`config.mk`:
```
export PLATFORM = ihp-sg13g2
export DESIGN_NAME = if_id_queue
export DESIGN_NICKNAME = d
export VERILOG_FILES = /design/src/rtl/if_id_queue_pkg.sv /design/src/rtl/instr_fields.sv /design/src/rtl/if_id_queue.sv
export SDC_FILE = /design/constraint.sdc
export NUM_CORES = 1
export LEC_CHECK = 0
export BUFFER_PORTS_ARGS = -buffer_cell sg13g2_buf_2
export CAP_MARGIN = 10
export CORE_ASPECT_RATIO = 1.4
export CORE_MARGIN = 24
export CORE_UTILIZATION = 40
export CTS_CLUSTER_SIZE = 5
export DETAILED_ROUTE_END_ITERATION = 10
export GPL_ROUTABILITY_DRIVEN = 0
export GPL_TIMING_DRIVEN = 1
export HOLD_SLACK_MARGIN = 0.06
export PLACE_DENSITY_LB_ADDON = 0.2
export SETUP_SLACK_MARGIN = 0.4
export SYNTH_ARGS = -nofsm -noshare
export SYNTH_HDL_FRONTEND = slang
export SYNTH_SLANG_ARGS = --single-unit
```
`constraint.sdc`:
```
create_clock -name CLK -period 2.1 [get_ports CLK]
set_input_delay 0.63 -clock CLK [delete_from_list [all_inputs] [get_ports CLK]]
set_output_delay 0.63 -clock CLK [all_outputs]
set_load 0.02 [all_outputs]
```
`src/rtl/if_id_queue_pkg.sv`:
```
// Shared constants for the IF/ID instruction queue: datapath width,
// MIPS instruction field positions and the queue entry layout.
package if_id_queue_pkg;

    localparam int unsigned XLEN = 32;

    localparam int unsigned OPCODE_HI = 31;
    localparam int unsigned OPCODE_LO = 26;
    localparam int unsigned RS_HI     = 25;
    localparam int unsigned RS_LO     = 21;
    localparam int unsigned RT_HI     = 20;
    localparam int unsigned RT_LO     = 16;
    localparam int unsigned RD_HI     = 15;
    localparam int unsigned RD_LO     = 11;
    localparam int unsigned SHAMT_HI  = 10;
    localparam int unsigned SHAMT_LO  = 6;
    localparam int unsigned FUNCT_HI  = 5;
    localparam int unsigned FUNCT_LO  = 0;
    localparam int unsigned IMM_HI    = 15;
    localparam int unsigned IMM_LO    = 0;
    localparam int unsigned JIDX_HI   = 25;
    localparam int unsigned JIDX_LO   = 0;

    typedef struct packed {
        logic [XLEN-1:0] pc;
        logic [XLEN-1:0] instr;
    } entry_t;

endpackage

```
`src/rtl/instr_fields.sv`:
```
// MIPS field extraction on the queue head; every field reads as zero
// whenever no head entry is valid.
module instr_fields
    import if_id_queue_pkg::*;
(
    input  logic            valid,
    input  logic [XLEN-1:0] pc,
    input  logic [XLEN-1:0] instr,
    output logic [5:0]      opcode,
    output logic [4:0]      rs,
    output logic [4:0]      rt,
    output logic [4:0]      rd,
    output logic [4:0]      shamt,
    output logic [5:0]      funct,
    output logic [XLEN-1:0] imm_sext,
    output logic [XLEN-1:0] jtarget
);

    logic [XLEN-1:0] pc_plus4;

    always_comb begin
        opcode   = '0;
        rs       = '0;
        rt       = '0;
        rd       = '0;
        shamt    = '0;
        funct    = '0;
        imm_sext = '0;
        jtarget  = '0;
        pc_plus4 = pc + 32'd4;
        if (valid) begin
            opcode   = instr[OPCODE_HI:OPCODE_LO];
            rs       = instr[RS_HI:RS_LO];
            rt       = instr[RT_HI:RT_LO];
            rd       = instr[RD_HI:RD_LO];
            shamt    = instr[SHAMT_HI:SHAMT_LO];
            funct    = instr[FUNCT_HI:FUNCT_LO];
            imm_sext = {{16{instr[IMM_HI]}}, instr[IMM_HI:IMM_LO]};
            // Region bits come from pc+4; the masked form keeps the whole sum live.
            jtarget  = (pc_plus4 & 32'hF000_0000) | {4'b0000, instr[JIDX_HI:JIDX_LO], 2'b00};
        end
    end

endmodule

```
`src/rtl/if_id_queue.sv`:
```
// IF/ID decoupling queue: circular buffer of {pc, instr} with flush,
// registered occupancy and combinational decode of the head entry.
module if_id_queue
    import if_id_queue_pkg::*;
#(
    parameter int unsigned DEPTH = 4
) (
    input  logic                     CLK,
    input  logic                     RST,
    input  logic                     in_valid,
    output logic                     in_ready,
    input  logic [XLEN-1:0]          in_pc,
    input  logic [XLEN-1:0]          in_instr,
    input  logic                     flush,
    output logic                     out_valid,
    input  logic                     out_ready,
    output logic [XLEN-1:0]          out_pc,
    output logic [XLEN-1:0]          out_instr,
    output logic [5:0]               opcode,
    output logic [4:0]               rs,
    output logic [4:0]               rt,
    output logic [4:0]               rd,
    output logic [4:0]               shamt,
    output logic [5:0]               funct,
    output logic [XLEN-1:0]          imm_sext,
    output logic [XLEN-1:0]          jtarget,
    output logic [$clog2(DEPTH):0]   count
);

    localparam int unsigned PW = $clog2(DEPTH);
    localparam int unsigned CW = PW + 1;

    entry_t          mem_q [DEPTH];
    entry_t          mem_d [DEPTH];
    logic [PW-1:0]   rd_ptr_q, rd_ptr_d;
    logic [PW-1:0]   wr_ptr_q, wr_ptr_d;
    logic [CW-1:0]   count_q, count_d;
    logic            push, pop;
    entry_t          head;

    assign in_ready  = (count_q < CW'(DEPTH));
    assign out_valid = (count_q != '0);
    assign push      = in_valid && in_ready && !flush;
    assign pop       = out_valid && out_ready && !flush;
    assign count     = count_q;

    always_comb begin
        mem_d    = mem_q;
        rd_ptr_d = rd_ptr_q;
        wr_ptr_d = wr_ptr_q;
        count_d  = count_q;
        if (flush) begin
            rd_ptr_d = '0;
            wr_ptr_d = '0;
            count_d  = '0;
        end else begin
            if (push) begin
                mem_d[wr_ptr_q].pc    = in_pc;
                mem_d[wr_ptr_q].instr = in_instr;
                wr_ptr_d = wr_ptr_q + PW'(1);
            end
            if (pop) begin
                rd_ptr_d = rd_ptr_q + PW'(1);
            end
            if (push && !pop) begin
                count_d = count_q + CW'(1);
            end else if (pop && !push) begin
                count_d = count_q - CW'(1);
            end
        end
    end

    always_ff @(posedge CLK) begin
        if (RST) begin
            rd_ptr_q <= '0;
            wr_ptr_q <= '0;
            count_q  <= '0;
        end else begin
            rd_ptr_q <= rd_ptr_d;
            wr_ptr_q <= wr_ptr_d;
            count_q  <= count_d;
        end
        mem_q <= mem_d;
    end

    always_comb begin
        head      = mem_q[rd_ptr_q];
        out_pc    = out_valid ? head.pc    : '0;
        out_instr = out_valid ? head.instr : '0;
    end

    instr_fields u_fields (
        .valid    (out_valid),
        .pc       (out_pc),
        .instr    (out_instr),
        .opcode   (opcode),
        .rs       (rs),
        .rt       (rt),
        .rd       (rd),
        .shamt    (shamt),
        .funct    (funct),
        .imm_sext (imm_sext),
        .jtarget  (jtarget)
    );

endmodule

```
=== After elaboration in Yosys (flattened, before gate mapping) ===
Index checks and enable logic that the tools add are counted.

* Add/subtract/negate cells: 5
* Order comparisons: 4
* Multiplexer cells: 21
* Bitwise logic cells: 4
* Reduce and logical (&&, ||, !) cells: 14

{| class="wikitable"
|+ Operator list
! operator !! number
|-
| 256-bit bitwise mux || 2
|-
| 64-bit demux with 2-bit select || 2
|-
| 64-bit 2-to-1 mux || 3
|-
| 32-bit 2-to-1 mux || 5
|-
| 64-bit binary-select mux with 2-bit select || 1
|-
| 32-bit by 3-bit adder with 32-bit output (second input constant) || 1
|-
| 32-bit by 28-bit bitwise OR with 32-bit output || 1
|-
| 5-bit 2-to-1 mux || 4
|-
| 6-bit 2-to-1 mux || 2
|-
| 1-bit logical AND || 7
|-
| 3-bit >= comparator (second input constant) || 2
|-
| 3-bit 2-to-1 mux || 2
|-
| 2-bit NOT with 3-bit output || 2
|-
| 2-bit by 1-bit adder with 2-bit output (second input constant) || 2
|-
| 3-bit by 1-bit adder with 3-bit output (second input constant) || 1
|-
| 1-bit zero test || 3
|-
| 3-bit by 1-bit less-than comparator with 1-bit output (second input constant) || 1
|-
| 3-bit less-than comparator (second input constant) || 1
|-
| 3-bit nonzero test || 1
|-
| 3-bit by 1-bit subtractor with 3-bit output (second input constant) || 1
|-
| 2-bit AND reduction || 1
|-
| 2-bit nonzero test || 1
|-
| 2-bit OR reduction || 1
|-
| 1-bit NOT || 1
|}

* Bits in registers: 263
* Input bits: 69
* Output and inout bits: 165
* Word-level logic and storage cells: 59

=== Longest topological paths before layout ===
Gate-level depths: netlist (run 1).

* Depth after elaboration: 8
* Mapped depth: 8
* Mapped depth without buffers: 5

=== Cells and area by module ===
From an unflattened synthesis (run 1), not the netlist that was laid out.

* Cells, all modules: 876
* Area, all modules: 23246.0 µm²

{| class="wikitable"
|+ Modules (own cells, without submodules)
! module !! instances !! cells an instance !! area an instance (µm²) !! sequential area each (µm²)
|-
| if_id_queue || 1 || 750 || 22182.8 || 12884.1
|-
| instr_fields || 1 || 126 || 1063.2 || 0.0
|}

=== Worst setup path after synthesis (run 1) ===
Ideal clock, no wire load.

* Kind: reg-to-output
* Start: register rd_ptr_q[0]
* End: output imm_sext[16]
* Data arrival time: 1.459 ns
* Data required time: 1.470 ns
* Setup slack: 0.011 ns
* Stages on the path, launching flop included: 8
* Path buffers: 5
* Path through: dfrbpq_1 > buf_16 > buf_8 > buf_2 > buf_2 > mux4_1 > and2_1 > buf_1

* Longest elaborated chain between the ends: 6

{| class="wikitable"
|+ RTL lines
! item !! RTL line !! source
|-
| from (decl) || if_id_queue.sv:35 || <nowiki>logic [PW-1:0] rd_ptr_q, rd_ptr_d;</nowiki>
|-
| from (signal assigned) || if_id_queue.sv:79 || <nowiki>rd_ptr_q <= rd_ptr_d;</nowiki>
|-
| 2-bit NOT with 3-bit output (not written as such) || if_id_queue.sv:87 || <nowiki>head = mem_q[rd_ptr_q];</nowiki>
|-
| 64-bit binary-select mux with 2-bit select || if_id_queue.sv:87 ||
|-
| 64-bit 2-to-1 mux (not written as such) (2 in series) || if_id_queue.sv:87 ||
|-
| 32-bit 2-to-1 mux || if_id_queue.sv:89 || <nowiki>out_instr = out_valid ? head.instr : '0;</nowiki>
|-
| 32-bit 2-to-1 mux || instr_fields.sv:31 || <nowiki>if (valid) begin</nowiki>
|-
| to (decl) || if_id_queue.sv:25 || <nowiki>output logic [XLEN-1:0] imm_sext,</nowiki>
|}

Every way passes these cells. The select of a mux whose other input is x is not followed.

=== Worst setup path after layout (run 1) ===
* Start: register rd_ptr_q[0]
* End: output jtarget[31]

* Longest elaborated chain between the ends: 8

{| class="wikitable"
|+ RTL lines
! item !! RTL line !! source
|-
| 2-bit NOT with 3-bit output (not written as such) || if_id_queue.sv:87 ||
|-
| 64-bit binary-select mux with 2-bit select || if_id_queue.sv:87 ||
|-
| 64-bit 2-to-1 mux (not written as such) (2 in series) || if_id_queue.sv:87 ||
|-
| 32-bit 2-to-1 mux || if_id_queue.sv:88 || <nowiki>out_pc = out_valid ? head.pc : '0;</nowiki>
|-
| 32-bit by 3-bit adder with 32-bit output || instr_fields.sv:30 || <nowiki>pc_plus4 = pc + 32'd4;</nowiki>
|-
| 32-bit by 28-bit bitwise OR with 32-bit output || instr_fields.sv:40 || <nowiki>jtarget = (pc_plus4 & 32'hF000_0000) | {4'b0000, instr[JIDX_HI:JIDX_LO], 2'b00};</nowiki>
|-
| 32-bit 2-to-1 mux || instr_fields.sv:31 ||
|-
| to (decl) || if_id_queue.sv:26 || <nowiki>output logic [XLEN-1:0] jtarget,</nowiki>
|}

Every way passes these cells. The select of a mux whose other input is x is not followed.

==> results by group, run 1 <==
Placement
  • Post-DP HPWL: between 30000 and 40000 microns
  • DP Area: 0.0261 sq mm
  • IO Port Bufs: 231

STA
  • Max-fanout violation count: 0
  • F_max: 413 MHz
  • Final setup margin: -0.320 ns
  • Hold Fails Final Rpt: 0
  • Worst-margin pin slew: 0.271 ns
  • Unrepaired setup endpoints after global routing: yes
  • Worst relative slew slack: 0.892
  • Clk_skew: approximately 0.0061 ns
  • Final slew viol count: 0
  • Final worst-path cycle share: 1.15
  • Setup Viol. Count Final: 4
  • Fin crit period: 2.42 ns

Final layout
  • N_diodes: 0
  • Area of the multi-input gates: between 0.008 and 0.009 sq mm
  • Sequential Area: ~0.013 sq mm
  • Leading cell type in the layout, fill and taps excluded: tiehi
  • Final core occ: 0.575
  • Number of fill cells: 2679
  • Share of cells above drive strength 1: 0.299
  • Area Growth Syn to Fin: 41.5%
  • Most frequent cells in the layout: 263 x tiehi, 259 x dfrbpq_1, 256 x mux2_1
  • Final net count: around 1500
  • Design Area, Final: between 0.03 and 0.04 sq mm

Clocking
  • Clock Sinks: ~260
  • Worst-Skew Late Latency: 0.33 ns
  • CTS root buf: buf_8
  • Clk pin slew, worst setup/hold paths: roughly 0.020 ns
  • CTS tree: built
  • CTS Buffer Depth: 3
  • CTS buffer count: 62
  • H-tree depth: 3
  • Hold Buf Count CTS: 0

Pwr
  • Net Sw Power: 2.43 mW
  • Pwr Total: 14.9 mW
  • Comb pwr share: 0.080
  • Maximum vdd drop: approximately 10000 uV
  • Seq pwr share: 0.516
  • Clock Power Share: 0.404
  • Leak pwr: 1790 nW
  • Switching Fraction: 0.163
  • PD cells: 471 mW/mm^2
  • Int Pwr: 12.5 mW

Hold path
  • Hold Crit Class: reg -> reg
  • Worst Hold Launch: mem_q[171]$_DFFE_PP_
  • Worst hold path depth: 1
  • Hold Path End: mem_q[171]$_DFFE_PP_

Global routing
  • Largest net degree at the start of global routing: 9
  • Vias in the first global route: around 8600
  • Initial antenna violation count: 0
  • Grt ovf: 0
  • Overall Global Routing Usage: 0.0712
  • First-pass GRT wire length: 65700 microns

Critical path
  • CP Max Fanout: 5
  • Arrival @ worst endpoint: 1.79 ns
  • Worst Reg-to-Reg Cells: 7
  • Reg2reg start: count[2]$_SDFFE_PP0P_
  • R2r setup slk: 0.76 ns
  • R2R Path End: mem_q[161]$_DFFE_PP_
  • Kind of critical path: reg -> out
  • Worst setup SP type: flip-flop
  • CP endpoint kind: primary output
  • CP required: 1.47 ns

Logic synthesis
  • Register area share after synthesis: 0.575
  • Syn avg cell area: around 26 sq um
  • Synth cell types: 30
  • XOR/XNOR share of the synthesized area: 0.00648
  • Yosys reg bits: ~260
  • Synth Warn #: 1
  • Mux share of post-synthesis cell area: 0.316
  • Cells after Synth: 851
  • Compound-Gate Fraction of Synth Area: 0.00235
  • Mapped Area: 0.0224 sq mm
  • Post-synthesis simple-gate area fraction: 0.0417
  • Largest family of logic cells by synthesized area: multiplexers

Die
  • Die ar.: 0.0814 sq mm
  • # rows: 73
  • Starting density of the core: 0.407
  • Tapcell Cnt: 0
  • Die width: 248 microns
  • Total core area: 0.0551 sq mm
  • Io pins: 234
  • Die H: around 330 microns

Routing
  • DRT Metal2 WL: 24800 microns
  • Antenna-violating nets left: 0
  • Vias post-DR: 7492
  • Metal4 WL post-DR: 165 microns
  • Metal3 WL post-DR: 20300 microns
  • Avg Vias per Cell: 5.31
  • Drt total wl: 45200 microns
  • Top Layer Used: Metal4
  • Final routed DRC violation total: 0
  • Routed WL per cell: 32.1 microns
  • DR iter-0 viols: 255
  • DR pass1 iterations: 4

Status
  • Status: finished with violations
  • Failing checks: negative setup slack

Flow run
  • Max_cap viols: 0
## metal layers
metal | vias to the layer above | global-route usage
Metal1 | 4102 | -
Metal2 | 3370 | 0.173
Metal3 | 20 | 0.117
Metal4 | 0 | 0
Metal5 | - | 0
## power by group through the flow
stage	registers (mW)	clock network, mW	logic [mW]
after floorplan	7.68	0	0.751
after global placement	7.76	0	0.981
after detailed placement	7.77	0	0.989
after CTS	7.72	6.09	1.05
after global routing	7.76	6.31	1.29
final	7.71	6.03	1.19
## logic make-up after synthesis
group | Yosys count
other | 2
flip-flops | 263
AND/OR/NAND/NOR | 101
AO/OA/AOI/OAI | 5
buffers and inverters | 150
multiplexers | 320
XOR/XNOR | 10
## through the flow
stage | std cells | worst slack, ns | TNS (ns) | hold WS, ns
floorplan | 1114 | 0.257 | 0 | 0.299
global placement | 1298 | -0.0429 | -0.0844 | 0.308
detailed placement | 1298 | -0.0367 | -0.0741 | 0.309
CTS | 1395 | -0.327 | -3.69 | 0.317
global route | 1410 | -0.490 | -9.16 | 0.322
finish | 1410 | -0.320 | -1.13 | 0.313
## sequential cells by signal, indices dropped and copies added (netlist names)
name and cells:
count 3, mem_q 256, rd_ptr_q 2, wr_ptr_q 2
## Yosys cell counts (all sizes together)
library cell,number,share of area
nor3,4,0.0019
nand3b,1,0.00057
nand2b,2,0.00081
nand3,5,0.0020
a21oi,2,0.00081
o21ai,1,0.00040
nor2,7,0.0024
dfrbpq,263,0.58
buf,144,0.056
a21o,2,0.0011
nand4,8,0.0039
mux4,64,0.11
and2,61,0.025
or2,1,0.00040
or3,1,0.00057
mux2,256,0.21
nor2b,2,0.00081
nand2,8,0.0026
tiehi,1,0.00032
nor4,1,0.00097
xnor2,8,0.0052
inv,6,0.0015
tielo,1,0.00032
xor2,2,0.0013
## worst max-delay path, stage by stage, from the launching register on
cell	delay [ns]
dfrbpq_2	0.22
buf_2	0.11
mux4_1	0.25
nand4_1	0.12
buf_2	0.10
nor4_2	0.13
buf_4	0.15
nand4_1	0.13
xnor2_1	0.13
buf_2	0.11
## layout make-up
cell class / instances / share of cell area
repair buffers: 358 / 0.179
inverters: 6 / 0.00120
tie cells: 265 / 0.0607
clock buffers: 81 / 0.0905
flip-flops and latches: 263 / 0.407
multi-input cells: 436 / 0.262
clock inverters: 1 / 0.000229
## worst max-delay path by stage
stage                                         from     endpoint  slack, ns  depth (start not counted)
after floorplan           rd_ptr_q[0]$_SDFFE_PP0P_  jtarget[30]       0.26                          7
after global placement    rd_ptr_q[0]$_SDFFE_PP0P_  jtarget[31]      -0.04                          8
after detailed placement  rd_ptr_q[0]$_SDFFE_PP0P_  jtarget[31]      -0.04                          8
after CTS                 rd_ptr_q[0]$_SDFFE_PP0P_  jtarget[31]      -0.33                          9
after global routing      rd_ptr_q[0]$_SDFFE_PP0P_  jtarget[31]      -0.49                          8
final                     rd_ptr_q[0]$_SDFFE_PP0P_  jtarget[31]      -0.32                          9
## timing repair
action / 4_1_cts / 5_1_grt
pin swaps: 15 / 17
setup buffers: 15 / 15
gates resized for setup: 71 / 170
setup endpoints to repair: 159 / 166
Note: power is estimated with default switching activity, not from simulation.
==> inputs of run 2 (changes only) <==
--- a/config.mk
+++ b/config.mk
@@ -15,7 +15,7 @@
 export GPL_ROUTABILITY_DRIVEN = 0
 export GPL_TIMING_DRIVEN = 1
 export HOLD_SLACK_MARGIN = 0.06
-export PLACE_DENSITY_LB_ADDON = 0.2
+export PLACE_DENSITY_LB_ADDON = 0.08
 export SETUP_SLACK_MARGIN = 0.4
 export SYNTH_ARGS = -nofsm -noshare
 export SYNTH_HDL_FRONTEND = slang
==> run 2 against run 1 <==
The flow still finishes with violations (negative setup slack). Sequential share of layout area increased by 2.9 points. Global-route usage about the same. Utilization decreased by 3.8 points. Cell count decreased by 2.4%. Clock power decreased by 1%. Setup slack improved by 0.045 ns. Non-clock buffer count decreased by 28. Fmax increased by 1.9%. Sequential power about the same. Register-to-register slack improved by 0.02 ns. First-iteration DRC count decreased by 2.7%. Critical path depth decreased by 1. Largest cell class unchanged. Highest routed layer unchanged.
==> results by group, run 2 (same netlist as run 1, synthesis figures left out) <==
Status
  • Failing checks: negative setup slack
  • Status: finished with violations

Die
  • Die H: 328 microns
  • Starting density of the core: 0.407
  • Io pins: ~230
  • Tapcell Cnt: 0
  • Total core area: 0.0551 sq mm
  • Die ar.: 0.0814 sq mm
  • Die width: 248 microns
  • # rows: 73

Final layout
  • Number of fill cells: 2865
  • Final net count: about 1400
  • N_diodes: 0
  • Area Growth Syn to Fin: 32.2%
  • Share of cells above drive strength 1: 0.272
  • Top reg by flops: mem_q
  • Max reg flops: 256
  • Most frequent cells in the layout: 263 x tiehi, 259 x dfrbpq_1, 256 x mux2_1
  • Leading cell type in the layout, fill and taps excluded: tiehi
  • Final core occ: 0.538

Routing
  • Antenna-violating nets left: 0
  • DRT Metal2 WL: 23700 microns
  • Metal3 WL post-DR: 20000 microns
  • Vias post-DR: 7419
  • Avg Vias per Cell: ~5.4
  • Routed WL per cell: about 32 microns
  • DR pass1 iterations: 4
  • DR iter-0 viols: around 250
  • Metal4 WL post-DR: 80 microns
  • Final routed DRC violation total: 0
  • Drt total wl: about 44000 microns

Global routing
  • Overall Global Routing Usage: 0.0708
  • First-pass GRT wire length: about 65000 microns
  • Vias in the first global route: 8621
  • Grt ovf: 0
  • Initial antenna violation count: 0
  • Largest net degree at the start of global routing: 9

Critical path
  • Max incr delay on CP: roughly 0.22 ns
  • Reg2reg start: count[2]$_SDFFE_PP0P_
  • R2r setup slk: between 0.7 and 0.8 ns
  • CP Max Fanout: 7
  • Crit-path leading delay family: simple AND/OR/NAND/NOR gates
  • Worst setup SP type: flip-flop
  • CP endpoint kind: primary output
  • CP dominant cell by count: nand4_1
  • Arrival @ worst endpoint: 1.75 ns
  • Worst Reg-to-Reg Cells: 6
  • CP bufs+invs: 3
  • Slowest cell on crit path: dfrbpq_2
  • R2R Path End: mem_q[66]$_DFFE_PP_
  • CP required: 1.47 ns
  • Kind of critical path: reg -> out
  • Worst-path cell chain: buf_4 > mux4_1 > nand4_1 > nor4_2 > buf_8 > nand4_1 > xnor2_1 > buf_2

Hold path
  • Hold Path End: mem_q[103]$_DFFE_PP_
  • Worst Hold Launch: mem_q[103]$_DFFE_PP_
  • Worst hold path depth: 1
  • Hold Crit Class: reg -> reg

STA
  • Worst relative slew slack: 0.843
  • Final slew viol count: 0
  • Worst-margin pin slew: 0.395 ns
  • Fin crit period: 2.38 ns
  • Setup Viol. Count Final: between 100 and 150
  • F_max: 421 MHz
  • Clk_skew: 0.00831 ns
  • Hold Fails Final Rpt: 0
  • Unrepaired setup endpoints after global routing: yes
  • Final worst-path cycle share: 1.13
  • Final setup margin: -0.276 ns
  • Setup TNS: -15.05 ns
  • Max-fanout violation count: 0

Pwr
  • Seq pwr share: 0.524
  • Clock Power Share: 0.405
  • Comb pwr share: 0.071
  • Leak pwr: ~1800 nW
  • Net Sw Power: 2.38 mW
  • PD cells: roughly 500 mW/mm^2
  • Int Pwr: 12.4 mW
  • Pwr Total: 14.7 mW
  • Maximum vdd drop: 9370 uV
  • Switching Fraction: 0.161

Clocking
  • CTS Buffer Depth: 3
  • CTS root buf: buf_8
  • CTS tree: built
  • Clk pin slew, worst setup/hold paths: 0.02 ns
  • Worst-Skew Late Latency: 0.33 ns
  • Clock Sinks: approximately 260
  • CTS buffer count: 62
  • H-tree depth: 3

Placement
  • Post-DP HPWL: ~34000 microns
  • IO Port Bufs: around 230

Flow run
  • Max_cap viols: 0
[run 2: cell types whose count changed in the layout (fill, tap and decap cells not counted), moves of 5 or more]
cell    before  now
buf_2      139  238
and2_1      27   59
buf_16      67   61
buf_4       15   20
buf_1       68   43
and2_2      34    2
buf_8      150   43
[run 2: routing by layer]
layer / vias to the layer above / GRT usage / part of all wire
Metal5: - / 0 / 0
Metal2: 3364 / 0.170 / 0.54
Metal1: 4037 / - / -
Metal3: 18 / 0.118 / 0.46
Metal4: 0 / 0 / 0.0018
[run 2: per-stage QoR]
| stage | setup slack (ns) | hold WS (ns) | cells | cell area (sq um) |
|---|---|---|---|---|
| finish | -0.276 | 0.313 | 1376 | 29600 |
| global route | -0.435 | 0.324 | 1376 | 29600 |
| CTS | -0.349 | 0.317 | 1372 | 29400 |
| detailed placement | -0.0282 | 0.309 | 1294 | 26200 |
| global placement | -0.0344 | 0.308 | 1294 | 26200 |
| floorplan | 0.257 | 0.299 | 1114 | 24700 |
[run 2: worst max-delay path by stage]
| stage | startpoint | end | slack [ns] | cells after the start |
|---|---|---|---|---|
| CTS | rd_ptr_q[0]$_SDFFE_PP0P_ | jtarget[30] | -0.35 | 9 |
| floorplan | rd_ptr_q[0]$_SDFFE_PP0P_ | jtarget[30] | 0.26 | 7 |
| finish | rd_ptr_q[0]$_SDFFE_PP0P_ | jtarget[30] | -0.28 | 8 |
| detailed placement | rd_ptr_q[0]$_SDFFE_PP0P_ | out_instr[0] | -0.03 | 6 |
| global route | rd_ptr_q[0]$_SDFFE_PP0P_ | jtarget[29] | -0.43 | 9 |
| global placement | rd_ptr_q[0]$_SDFFE_PP0P_ | jtarget[4] | -0.03 | 6 |
[run 2: power groups by stage]
stage	clock, mW	combinational, mW	sequential [mW]
final	5.97	1.05	7.71
after global routing	6.25	1.15	7.76
after CTS	6.05	1.04	7.72
after detailed placement	0	1.00	7.77
after global placement	0	0.995	7.77
after floorplan	0	0.751	7.68
[run 2: cell type report]
class	count	area [sq um]	share of cell area
Sequential cell	263	12900	0.435
Inverter	6	32.7	0.00110
Clock inverter	1	7.26	0.000245
Timing Repair Buffer	330	3720	0.125
Clock buffer	75	2830	0.0954
Multi-Input combinational cell	436	8230	0.278
Tie cell	265	1920	0.0649
[run 2: worst reg2reg max path, delay by kind of cell, from the launching register on]
| kind | cells | stage delay [ns] |
|---|---|---|
| buffers and inverters | 3 | 0.45 |
| DFF | 1 | 0.20 |
| muxes | 1 | 0.19 |
| and+or+nand+nor | 2 | 0.37 |
[run 2: timing repair]
item,4_1_cts,5_1_grt
gates resized for setup,36,18
endpoints found under the setup margin,162,159
setup buffers,2,4
pin swaps,6,2
hold buffers,0,0
==> inputs of run 3 (changes only) <==
--- a/config.mk
+++ b/config.mk
@@ -13,9 +13,10 @@
 export CTS_CLUSTER_SIZE = 5
 export DETAILED_ROUTE_END_ITERATION = 10
 export GPL_ROUTABILITY_DRIVEN = 0
-export GPL_TIMING_DRIVEN = 1
+export GPL_TIMING_DRIVEN = 0
 export HOLD_SLACK_MARGIN = 0.06
 export PLACE_DENSITY_LB_ADDON = 0.08
+export REMOVE_ABC_BUFFERS = 1
 export SETUP_SLACK_MARGIN = 0.4
 export SYNTH_ARGS = -nofsm -noshare
 export SYNTH_HDL_FRONTEND = slang
==> run 3 against run 2 <==
The flow still finishes with violations (negative setup slack). Fmax down 6.9%. Routed wire length up 5.4%. Clock skew down 0.0034 ns. Die area unchanged. Sequential power about the same. Count of clock-buffer cells in the layout down 10. Setup slack worse by 0.18 ns. Clock power down 1%. Sequential share of layout area down 1.6 points. Worst hold slack worse by 0.00083 ns. Utilization up 2.1 points. Largest power group unchanged.
==> results by group, run 3 (same netlist as run 1, synthesis figures left out) <==
Pwr
  • Maximum vdd drop: 7700 uV
  • Clock Power Share: 0.401
  • Int Pwr: 12.3 mW
  • Net Sw Power: 2.37 mW
  • PD cells: 478 mW/mm^2
  • Pwr Total: around 15 mW
  • Seq pwr share: 0.523
  • Switching Fraction: 0.161
  • Leak pwr: 1820 nW
  • Comb pwr share: 0.075

Final layout
  • Final core occ: 0.558
  • Final net count: 1447
  • Most frequent cells in the layout: 263 x tiehi, 258 x dfrbpq_1, 256 x mux2_1
  • Sequential Area: 0.0129 sq mm
  • Max reg flops: 256
  • Leading cell type in the layout, fill and taps excluded: tiehi
  • Area of the multi-input gates: a little over 0.008 sq mm
  • Top reg by flops: mem_q
  • Area Growth Syn to Fin: 37.3%
  • Design Area, Final: 0.0308 sq mm
  • N_diodes: 0
  • Post-Layout Cell Count: 1380
  • Share of cells above drive strength 1: 0.298
  • Number of fill cells: ~2700

Critical path
  • CP bufs+invs: 5
  • CP required: 1.47 ns
  • Crit-path leading delay family: simple AND/OR/NAND/NOR gates
  • Max incr delay on CP: 0.24 ns
  • Slowest cell on crit path: nand4_1
  • CP endpoint kind: primary output
  • CP Max Fanout: 4
  • Worst-path cell chain: buf_8 > buf_16 > buf_16 > mux4_1 > nand4_1 > nor4_2 > buf_2 > nand4_1 > xnor2_1 > buf_2
  • Worst setup SP type: flip-flop
  • Kind of critical path: reg -> out
  • Arrival @ worst endpoint: between 1.5 and 2 ns

Placement
  • DP Worst Slack: -1.34 ns
  • Post-DP HPWL: 34100 microns
  • Cells after DPL: 1271
  • DP Area: 0.0257 sq mm
  • IO Port Bufs: 231

Clocking
  • CTS tree: built
  • H-tree depth: 3
  • Clock Sinks: approximately 260
  • CTS root buf: buf_8
  • Worst-Skew Late Latency: 0.33 ns
  • CTS Buffer Depth: 3
  • CTS buffer count: 62
  • Hold Buf Count CTS: 0
  • Clk pin slew, worst setup/hold paths: 0.02 ns

Die
  • Tapcell Cnt: 0
  • Die width: 248 microns
  • Io pins: 234
  • Die H: 328 microns
  • Starting density of the core: 0.407
  • Die ar.: 0.0814 sq mm
  • # rows: 73
  • Total core area: about 0.055 sq mm

Routing
  • Final routed DRC violation total: 0
  • Antenna-violating nets left: 0
  • Vias post-DR: 7449
  • Avg Vias per Cell: between 5 and 6
  • Drt total wl: 46100 microns
  • DR iter-0 viols: 214
  • DR pass1 iterations: 4
  • Routed WL per cell: 33.4 microns

Status
  • Failing checks: negative setup slack
  • Status: finished with violations

STA
  • Worst-margin pin slew: 0.417 ns
  • Final slew viol count: 0
  • Final setup margin: -0.453 ns
  • Max-fanout violation count: 0
  • Hold Fails Final Rpt: 0
  • Hold slack: around 0.31 ns
  • Worst relative slew slack: 0.834
  • F_max: between 300 and 400 MHz
  • Final worst-path cycle share: 1.22
  • Setup TNS: -14.23 ns
  • Setup Viol. Count Final: 64
  • Clk_skew: 0.00492 ns
  • Fin crit period: 2.55 ns
  • Unrepaired setup endpoints after global routing: yes

Global routing
  • Vias in the first global route: about 8600
  • First-pass GRT wire length: around 68000 microns
  • Initial antenna violation count: 0
  • Overall Global Routing Usage: 0.0743
  • Grt ovf: 0
  • Largest net degree at the start of global routing: 21

Hold path
  • Hold Crit Class: reg -> reg

Flow run
  • Max_cap viols: 0
run 3: cell count changes in the layout (fill, tap and decap cells not counted), sizes merged:
cell / delta
buf: +4
run 3: metal layers:
layer | GRT usage | vias up | wire [microns]
Metal1 | - | 4064 | -
Metal2 | 0.170 | 3369 | 23900
Metal3 | 0.129 | 16 | 22100
Metal4 | 0.00185 | 0 | 192
Metal5 | 0 | - | 0
run 3: power by group through the flow:
| stage | clock network [mW] | logic (mW) | registers [mW] |
|---|---|---|---|
| 3_3_place_gp | 0 | 1.08 | 7.75 |
| 5_1_grt | 6.19 | 1.20 | 7.74 |
| 4_1_cts | 5.97 | 1.09 | 7.70 |
| 6_report | 5.91 | 1.11 | 7.70 |
| 2_1_floorplan | 0 | 0.755 | 7.69 |
| 3_5_place_dp | 0 | 0.977 | 7.75 |
run 3: cell type report:
cell class	instances	area share
timing repair buffer	344	0.158
clock buffer	65	0.0895
multi-input combinational	436	0.270
clock inverter	1	0.000236
sequential	263	0.419
tie	265	0.0625
inverter	6	0.00136
run 3: worst paths after layout:
path,start,to,slack [ns],cells after the start
worst min-delay path,mem_q[49]$_DFFE_PP_,mem_q[49]$_DFFE_PP_,0.31,1
worst max register to register,count[2]$_SDFFE_PP0P_,mem_q[8]$_DFFE_PP_,0.41,6
worst max-delay path,rd_ptr_q[0]$_SDFFE_PP0P_,jtarget[31],-0.45,10
worst min register to register,mem_q[49]$_DFFE_PP_,mem_q[49]$_DFFE_PP_,0.31,1
run 3: repair_timing:
action / 4_1_cts / 5_1_grt
setup endpoints to repair: 379 / 315
gates resized for setup: 220 / 45
pin swaps: 22 / 15
setup buffers: 32 / 8
cloned: 0 / 0
